<file path="config.mk">
export PLATFORM = ihp-sg13g2
export DESIGN_NAME = pc_fetch_unit
export DESIGN_NICKNAME = d
export VERILOG_FILES = /design/src/rtl/pc_fetch_unit.sv
export SDC_FILE = /design/constraint.sdc
export NUM_CORES = 1
export LEC_CHECK = 0
export BUFFER_PORTS_ARGS = -buffer_cell sg13g2_buf_2
export CORE_MARGIN = 30
export CORE_UTILIZATION = 35
export CTS_CLUSTER_SIZE = 7
export DETAILED_ROUTE_END_ITERATION = 12
export PLACE_DENSITY = 0.66
export SLEW_MARGIN = 20
export SYNTH_ARGS = -nofsm -noshare
export SYNTH_HDL_FRONTEND = slang
export SYNTH_SLANG_ARGS = --single-unit
export TNS_END_PERCENT = 10
</file>
<file path="constraint.sdc">
create_clock -name clk -period 1.5 [get_ports clk]
set_clock_uncertainty 0.2 [all_clocks]
set_input_delay 0.075 -clock clk [delete_from_list [all_inputs] [get_ports clk]]
set_output_delay 0.075 -clock clk [all_outputs]
set_load 0.01 [all_outputs]
</file>
<file path="src/rtl/pc_fetch_unit.sv">
// Program counter plus the IR, MDR and ALUOut holding registers of the multicycle MIPS datapath.
// Drives the shared memory address and the decoded instruction fields.
module pc_fetch_unit #(
    parameter int               WIDTH    = 32,
    parameter logic [WIDTH-1:0] RESET_PC = 32'h0040_0000,
    parameter int               CNT_W    = 32
) (
    input  logic             clk,
    input  logic             rst,
    input  logic             PC_W,
    input  logic             Branch,
    input  logic             PC_Src,
    input  logic             PCJump,
    input  logic             IR_W,
    input  logic             InsDat,
    input  logic             zero,
    input  logic [WIDTH-1:0] alu_result,
    input  logic [WIDTH-1:0] mem_rdata,
    output logic [WIDTH-1:0] mem_addr,
    output logic [WIDTH-1:0] pc,
    output logic [WIDTH-1:0] ir,
    output logic [5:0]       Op,
    output logic [5:0]       Funct,
    output logic [4:0]       rs,
    output logic [4:0]       rt,
    output logic [4:0]       rd,
    output logic [15:0]      imm,
    output logic [WIDTH-1:0] mdr,
    output logic [WIDTH-1:0] alu_out,
    output logic [CNT_W-1:0] instr_count
);

    logic [WIDTH-1:0] pc_q, pc_d;
    logic [WIDTH-1:0] ir_q, ir_d;
    logic [WIDTH-1:0] mdr_q, alu_out_q;
    logic [CNT_W-1:0] cnt_q, cnt_d;

    logic             pc_en;
    logic [WIDTH-1:0] jump_target;
    logic [WIDTH-1:0] src_sel;

    // Jump target reuses the already-incremented pc, so it stays inside the current 256 MB segment.
    assign jump_target = {pc_q[WIDTH-1:WIDTH-4], ir_q[25:0], 2'b00};
    assign src_sel     = PC_Src ? alu_out_q : alu_result;
    assign pc_en       = PC_W | (Branch & zero);

    always_comb begin
        pc_d  = pc_q;
        ir_d  = ir_q;
        cnt_d = cnt_q;
        if (pc_en) begin
            pc_d = PCJump ? src_sel : jump_target;
        end
        if (IR_W) begin
            ir_d  = mem_rdata;
            cnt_d = cnt_q + CNT_W'(1);
        end
    end

    always_ff @(posedge clk) begin
        if (!rst) begin
            pc_q      <= RESET_PC;
            ir_q      <= '0;
            mdr_q     <= '0;
            alu_out_q <= '0;
            cnt_q     <= '0;
        end else begin
            pc_q      <= pc_d;
            ir_q      <= ir_d;
            mdr_q     <= mem_rdata;
            alu_out_q <= alu_result;
            cnt_q     <= cnt_d;
        end
    end

    assign mem_addr    = InsDat ? alu_out_q : pc_q;
    assign pc          = pc_q;
    assign ir          = ir_q;
    assign Op          = ir_q[31:26];
    assign Funct       = ir_q[5:0];
    assign rs          = ir_q[25:21];
    assign rt          = ir_q[20:16];
    assign rd          = ir_q[15:11];
    assign imm         = ir_q[15:0];
    assign mdr         = mdr_q;
    assign alu_out     = alu_out_q;
    assign instr_count = cnt_q;

endmodule
</file>
==> metrics.txt, run 1 <==
Reg clk slew, reported paths 30 ps; Post-Syn Area per Cell 18.0 µm²; Worst-Margin Slew 272 ps; tap cell count 0; initial cell density of the core 0.358; CP peak stage delay 380 ps; Initial DRT Pass Iterations 4; largest area contributor in the netlist dfrbpq_1; antenna diode count 0; CTS root buf buf_8; vias per cell 5.04; setup TNS 0 ps; register area 7850 µm²; ys flop type dfrbpq_1; Core Area around 40,000 µm²; Layout area overhead 50.6%; Max-slew headroom 0.891; Synth warnings 1; clk buf depth 3; largest net degree at the start of global routing 17; initial antenna violation count 0; max cap viols 0; ranking of synthesized cells by area dfrbpq_1 56%, mux2_1 10%, and2_1 6.8%, buf_1 4.6%, a21oi_1 4.1%; area of the die roughly 68,000 µm²; total track usage 0.0761; crit start category input port; number of H-tree branching levels 5; Routability Congestion 0.607; vias in the first global route 7,331; first-pass GRT wire length 57,900 µm; Crit. End Element flop; drt total wl between 40,000 and 50,000 µm; Die Wd 261 µm; Worst VDD drop 11,700 µV; Hold WC Path Type input port to flop; Routed Antenna Nets 0; power per cell area between 500 and 600 nW/µm²; row count 52; register area share after synthesis 0.557; cell area after synthesis between 10,000 and 15,000 µm²; failing checks fanout limit; grt ovf 0; area taken by multi-input logic gates 5410 µm²; total CTS buffers 49; DR DRC count 0; Post-synth top cells 160 x dfrbpq_1, 106 x and2_1, 89 x buf_1, 80 x mux2_1, 72 x nand2_1; CTS tree built; Cell variety after synth 29; Fill cells 2,178; fmax 699 MHz; data arrival time of the worst path 1480 ps; Synth top area share 0.557; port bufs between 300 and 400; Setup CP Type input port to flop; DR vias 7,050; Worst Slack Setup Final 69.3 ps; CP max-delay cell dlygate4sd3_1; DP Worst Slack 56.8 ps; WP buf/inv 5; fin crit period 1430 ps; CP dominant cell by count dlygate4sd3_1; layout net count 1,474; die span in y approximately 260 µm; Post-Syn Instances 783; CP Max Fanout 8; Initial DRC Count ~310; WP data required between 1500 and 2000 ps; max-fanout violation count 1; wire per inst 29.2 µm; IO Pins 308; top-count cell post-synth dfrbpq_1; hpwl dp 32,400 µm; Final Hold Vio Count 0; cell family with most CP delay buffers and inverters; share of layout cells above drive strength 1 0.270; Cell Chain, Critical Path dlygate4sd3_1 > buf_2 > buf_4 > buf_1 > mux2_1 > nor2_1 > nor3_1 > dlygate4sd3_1; Final period util 0.954; clock latency on the worst-skew pair 380 ps; #FFs+latches synth 160; clk sink count 160; endpoints failing setup 0; RSZ-0062 raised after global routing true; status complete, but fails checks; fin. max-slew vios 0; P_leak 1300 nW
-- per-stage QoR --
step                      utilization  cell area [µm²]  hold WS [ps]  cells  power (mW)
final                           0.538            21200          35.6   1399        11.7
after global routing            0.538            21200         -11.1   1399        12.1
after CTS                       0.532            20900         0.342   1385        11.8
after detailed placement        0.457            18000          34.6   1246        7.00
after global placement          0.457            18000          31.8   1246        6.98
after floorplan                     -            15200         -38.5    942        6.55
-- what timing repair did --
item                       in CTS  in global routing
hold endpoints to repair      136                 14
gates resized for setup         0                  7
setup buffers                   0                  0
setup endpoints to repair       0                  9
hold buffers                   90                 14
-- cell families (layout without fill, tap and decap cells) --
| family | after synthesis | after routing | share of synthesized area |
|---|---|---|---|
| flip-flops | 160 | 160 | 0.557 |
| multiplexers | 80 | 80 | 0.103 |
| buffers and inverters | 105 | 562 | 0.0582 |
| AO/OA/AOI/OAI | 98 | 98 | 0.0632 |
| other | 1 | 160 | 0.000516 |
| XOR/XNOR | 11 | 11 | 0.0113 |
| AND/OR/NAND/NOR | 328 | 328 | 0.207 |
-- registers in the layout, summed over array words and instances, names as in the netlist --
register and cells:
alu_out 32, instr_count 32, ir 32, mdr 32
pc 32
-- cell usage in the layout, fill, tap and decap left out, drive strengths merged --
cell type    instances
dfrbpq             160
and4                 1
nor4                10
and2               106
nor2b               29
or2                  3
nand2b              34
or3                  5
xnor2                3
o21ai               34
and3                 1
mux2                80
nand4               11
a21oi               64
nand2               72
dlygate4sd3        104
inv                  4
nor3                 9
nand3b               1
tiehi              160
nor2                32
or4                  4
buf                454
xor2                 8
nand3               10
-- worst reg2reg max path, stage delays in order, from the launching register on --
cell and delay, ps:
dfrbpq_1 220, nand4_1 210, or4_1 330, buf_1 130, or3_1 150, a21oi_1 70
-- path summary, 6_finish.rpt --
kind | slack [ps] | to | depth (start not counted) | from
min | 40 | mdr[29] | 3 | mem_rdata[29]
min reg2reg | 120 | ir[29] | 2 | ir[29]
max | 70 | pc[31] | 8 | PC_Src
max reg2reg | 70 | instr_count[27] | 5 | instr_count[19]
-- power breakdown --
group          internal [mW]  switching, mW  total, mW
clock network           3.16           1.42       4.59
logic                  0.566          0.484       1.05
registers               5.98          0.102       6.08
total                   9.70           2.01       11.7
-- per-layer routing --
| layer | vias to the layer above | wire (µm) | global-route usage |
|---|---|---|---|
| Metal5 | - | 0 | 0 |
| Metal4 | 0 | 325 | 0 |
| Metal3 | 60 | 17900 | 0.122 |
| Metal2 | 3217 | 22600 | 0.189 |
| Metal1 | 3773 | - | - |
-- area by class of cell --
class	instances	share of cell area
inverter	4	0.00103
tie	160	0.0548
timing repair buffer	509	0.248
sequential	160	0.370
multi-input combinational	517	0.255
clock buffer	49	0.0710
No activity file was read; power rests on OpenSTA's default activity.
==> run 2, diff against run 1 <==
--- a/config.mk
+++ b/config.mk
@@ -6,6 +6,7 @@
 export NUM_CORES = 1
 export LEC_CHECK = 0
 export BUFFER_PORTS_ARGS = -buffer_cell sg13g2_buf_2
+export CORE_ASPECT_RATIO = 1.2
 export CORE_MARGIN = 30
 export CORE_UTILIZATION = 35
 export CTS_CLUSTER_SIZE = 7
==> metrics.txt, run 2 (synthesis gave the netlist of run 1 again) <==
WP data required ~1600 ps; initial cell density of the core 0.352; Worst Slack Setup Final 71.0 ps; Internal 9.69 mW; antenna diode count 0; area of the die between 60,000 and 70,000 µm²; CP Max Fanout 7; clock latency on the worst-skew pair 370 ps; tap cell count 0; row count 58; DR DRC count 0; Crit. End Element flop; Final Hold Vio Count 0; Initial DRC Count 287; total track usage 0.0773; number of H-tree branching levels 5; data arrival time of the worst path roughly 1500 ps; status complete, but fails checks; Setup CP Type flop to flop; Die Wd about 240 µm; setup TNS 0 ps; power per cell area 556 nW/µm²; vias per cell 5.03; port bufs 307; endpoints failing setup 0; clk sink count 160; clock power share 0.392; Worst VDD drop 7730 µV; Final period util 0.953; total CTS buffers 49; max-fanout violation count 1; P_leak 1340 nW; most frequent cells in the layout 320 x buf_2, 160 x dfrbpq_1, 160 x tiehi; clk buf depth 3; first-pass GRT wire length 58,100 µm; crit start category flop; initial antenna violation count 0; hpwl dp approximately 32,000 µm; Hold WC Path Type input port to flop; Worst-Margin Slew 266 ps; Comb power frac 0.088; max cap viols 0; Core Area around 40,000 µm²; layout net count 1,470; NetSw roughly 2.0 mW; wire per inst between 20 and 30 µm; Sw Ratio 0.172; sequential share of power 0.519; vias in the first global route 7,402; grt ovf 0; Routed Antenna Nets 0; RSZ-0062 raised after global routing false; Routability Congestion 0.565; die span in y approximately 280 µm; CTS tree built; share of layout cells above drive strength 1 0.270; Reg clk slew, reported paths around 30 ps; commonest non-fill, non-tap cell in the layout buf_2; drt total wl approximately 40,000 µm; largest net degree at the start of global routing 17; hold_ws 38.6 ps; Max-slew headroom 0.894; DR vias 7,021; fin crit period 1430 ps; final total power 11.7 mW; DP Worst Slack 57.1 ps; CTS root buf buf_8; fmax 700 MHz; failing checks fanout limit; Initial DRT Pass Iterations 4; Layout area overhead 49.7%; fin. max-slew vios 0; IO Pins 308
[run 2: cell types whose count changed in the layout (fill, tap and decap cells not counted), moves of 3 or more]
cell | previous run | this run
dfrbpq_2 | 4 | 0
dlygate4sd3_1 | 104 | 93
buf_2 | 317 | 320
dfrbpq_1 | 156 | 160
buf_1 | 85 | 89
[run 2: path summary, 6_finish.rpt]
check | to | slack, ps | cells past startpoint | start
worst max-delay path | instr_count[26] | 70 | 4 | instr_count[16]
worst min-delay path | alu_out[0] | 40 | 3 | alu_result[0]
worst max register to register | instr_count[26] | 70 | 4 | instr_count[16]
worst min register to register | ir[27] | 120 | 2 | ir[27]
[run 2: area by class of cell]
class	count	area, µm²
fillers	2229	18900
flip-flops and latches	160	7840
multi-input cells	517	5410
repair buffers	505	5130
clock buffers	49	1500
tie cells	160	1160
inverters	4	21.8
[run 2: critical path, cell delays in order (launching register included)]
cell      delay (ps)
dfrbpq_1         220
nand4_1          180
or4_1            350
nor4_2           180
mux2_1           180
[run 2: per-stage QoR]
stage	utilization	instances	cell area, µm²
2_1_floorplan	-	942	15200
3_3_place_gp	0.451	1252	18000
3_5_place_dp	0.451	1252	18000
4_1_cts	0.526	1394	21100
5_1_grt	0.527	1395	21100
6_report	0.527	1395	21100
[run 2: timing repair]
item                                    in CTS  in global routing
setup buffers                                0                  1
hold endpoints to repair                   143                  0
endpoints found under the setup margin       0                  5
hold buffers                                93                  0
resized for setup                            0                  1
[run 2: metal layers]
layer	vias up	GRT usage	wire length, µm	share of wire
Metal3	44	0.118	17000	0.42
Metal1	3762	-	-	-
Metal2	3215	0.200	23100	0.57
Metal4	0	0	271	0.0067
Metal5	-	0	0	0
[run 2: power groups by stage]
| stage | combinational (mW) | sequential [mW] | clock, mW |
|---|---|---|---|
| 2_1_floorplan | 0.434 | 6.12 | 0 |
| 3_3_place_gp | 0.873 | 6.12 | 0 |
| 3_5_place_dp | 0.879 | 6.12 | 0 |
| 4_1_cts | 1.04 | 6.08 | 4.67 |
| 5_1_grt | 1.13 | 6.09 | 4.86 |
| 6_report | 1.04 | 6.08 | 4.59 |
==> run 3, diff against run 2 <==
--- a/config.mk
+++ b/config.mk
@@ -9,6 +9,7 @@
 export CORE_ASPECT_RATIO = 1.2
 export CORE_MARGIN = 30
 export CORE_UTILIZATION = 35
+export CTS_BUF_LIST = sg13g2_buf_2
 export CTS_CLUSTER_SIZE = 7
 export DETAILED_ROUTE_END_ITERATION = 12
 export PLACE_DENSITY = 0.66
==> metrics.txt, run 3 (synthesis gave the netlist of run 1 again) <==
status complete, but fails checks; failing checks fanout limit; Routed Antenna Nets 0; Worst-Margin Slew 277 ps; IO Pins 308; Routability Congestion 0.565; min-delay src mem_rdata[13]; share of layout cells above drive strength 1 0.254; area of the die slightly below 70,000 µm²; row count 58; fin crit period 1450 ps; Setup CP Type flop to flop; DR DRC count 0; total track usage 0.0800; RR Endpoint instr_count[26]; tap cell count 0; WP data required about 1600 ps; Hold WC Path Type input port to flop; vias per cell approximately 5; DR vias 7,410; clock latency on the worst-skew pair 440 ps; die span in y 280 µm; initial cell density of the core 0.352; placed insts between 1,000 and 1,500; first-pass GRT wire length between 60,000 and 70,000 µm; final cell count without fillers 1,478; Internal 7.24 mW; total CTS buffers 49; Initial DRT Pass Iterations 4; Max-slew headroom 0.890; final total power roughly 8.9 mW; Cell Chain, Critical Path nand4_1 > or4_1 > nor4_2 > mux2_1; Fill cells 2,208; sequential share of power 0.678; reg2reg setup slack 50 ps; Final period util 0.969; most frequent cells in the layout 369 x buf_2, 176 x dlygate4sd3_1, 160 x tiehi; Sw Ratio 0.185; power per cell area 416 nW/µm²; endpoints failing setup 0; hpwl dp roughly 32,000 µm; fmax 688 MHz; Comb power frac 0.132; port bufs 307; layout net count 1,553; Setup crit end instr_count[26]; Critical Path Start instr_count[16]; commonest non-fill, non-tap cell in the layout buf_2; max cap viols 0; Layout area overhead 51.8%; data arrival time of the worst path 1570 ps; clk buf depth 3; Core Area 40,000 µm²; r2r startpoint instr_count[16]; Initial DRC Count 316; NetSw approximately 1.6 mW; CP Max Fanout 7; number of H-tree branching levels 5; wire per inst 28.4 µm; grt ovf 0; Final Hold Vio Count 0; crit start category flop; setup TNS 0 ps; Crit. End Element flop; Reg clk slew, reported paths 70 ps; CTS tree built; clock power share 0.191; Worst VDD drop between 5000 and 6000 µV; RSZ-0062 raised after global routing true; r2r worst-path depth 4; P_leak 1320 nW; CP max-delay cell or4_1; max-fanout violation count 1; largest net degree at the start of global routing 17; CP peak stage delay between 300 and 400 ps; fin. max-slew vios 0; vias in the first global route 7,764; CTS root buf buf_2; antenna diode count 0; drt total wl 42,000 µm; initial antenna violation count 0; clk sink count between 150 and 200; fin util 0.534; Die Wd 243 µm
## run 3: cell count changes in the layout (fill, tap and decap cells not counted)
cell	previous run	this run
dfrbpq_1	160	159
and3_2	1	0
dlygate4sd3_1	93	176
and3_1	0	1
buf_2	320	369
dfrbpq_2	0	1
buf_8	35	2
buf_16	16	0
## run 3: layout make-up
class                      count  area, µm²  area share
sequential                   160       7840       0.367
timing repair buffer         588       6480       0.304
clock buffer                  49        445      0.0208
multi-input combinational    517       5410       0.253
tie                          160       1160      0.0544
inverter                       4       21.8     0.00102
## run 3: layer usage
layer	vias up	part of all wire	global-route usage	routed length, µm
Metal1	3914	-	-	-
Metal3	101	0.41	0.120	17400
Metal4	0	0.016	0.000899	653
Metal5	-	0	0	0
Metal2	3395	0.57	0.208	23900
## run 3: critical path, delay by kind of cell (launching register included)
| kind | cells | cell delay [ps] |
|---|---|---|
| simple gates | 3 | 710 |
| mux | 1 | 180 |
| flops | 1 | 240 |
## run 3: how the worst min path moves through the flow
stage	to	depth (start not counted)
after detailed placement	alu_out[3]	2
after floorplan	alu_out[0]	1
after global routing	ir[13]	4
after global placement	alu_out[3]	2
final	ir[13]	4
after CTS	ir[23]	4
## run 3: timing repair
action / in CTS / in global routing
hold endpoints to repair: 160 / 6
gates resized for setup: 0 / 1
setup buffers: 0 / 1
hold buffers: 170 / 6
setup endpoints to repair: 0 / 5
## run 3: metrics by stage
| step | instance area (µm²) | hold slack, ps | setup slack (ps) |
|---|---|---|---|
| finish | 21400 | 48.8 | 47.0 |
| global route | 21400 | 15.2 | -6.76 |
| CTS | 21300 | 0.403 | 49.1 |
| detailed placement | 18000 | 33.8 | 57.1 |
| global placement | 18000 | 32.2 | 73.5 |
| floorplan | 15200 | -38.5 | 101 |
## run 3: power groups by stage
stage	sequential [mW]	clock, mW	combinational [mW]
global route	6.02	1.93	1.27
floorplan	6.12	0	0.434
detailed placement	6.12	0	0.879
global placement	6.12	0	0.873
finish	6.02	1.69	1.17
CTS	6.02	1.74	1.15
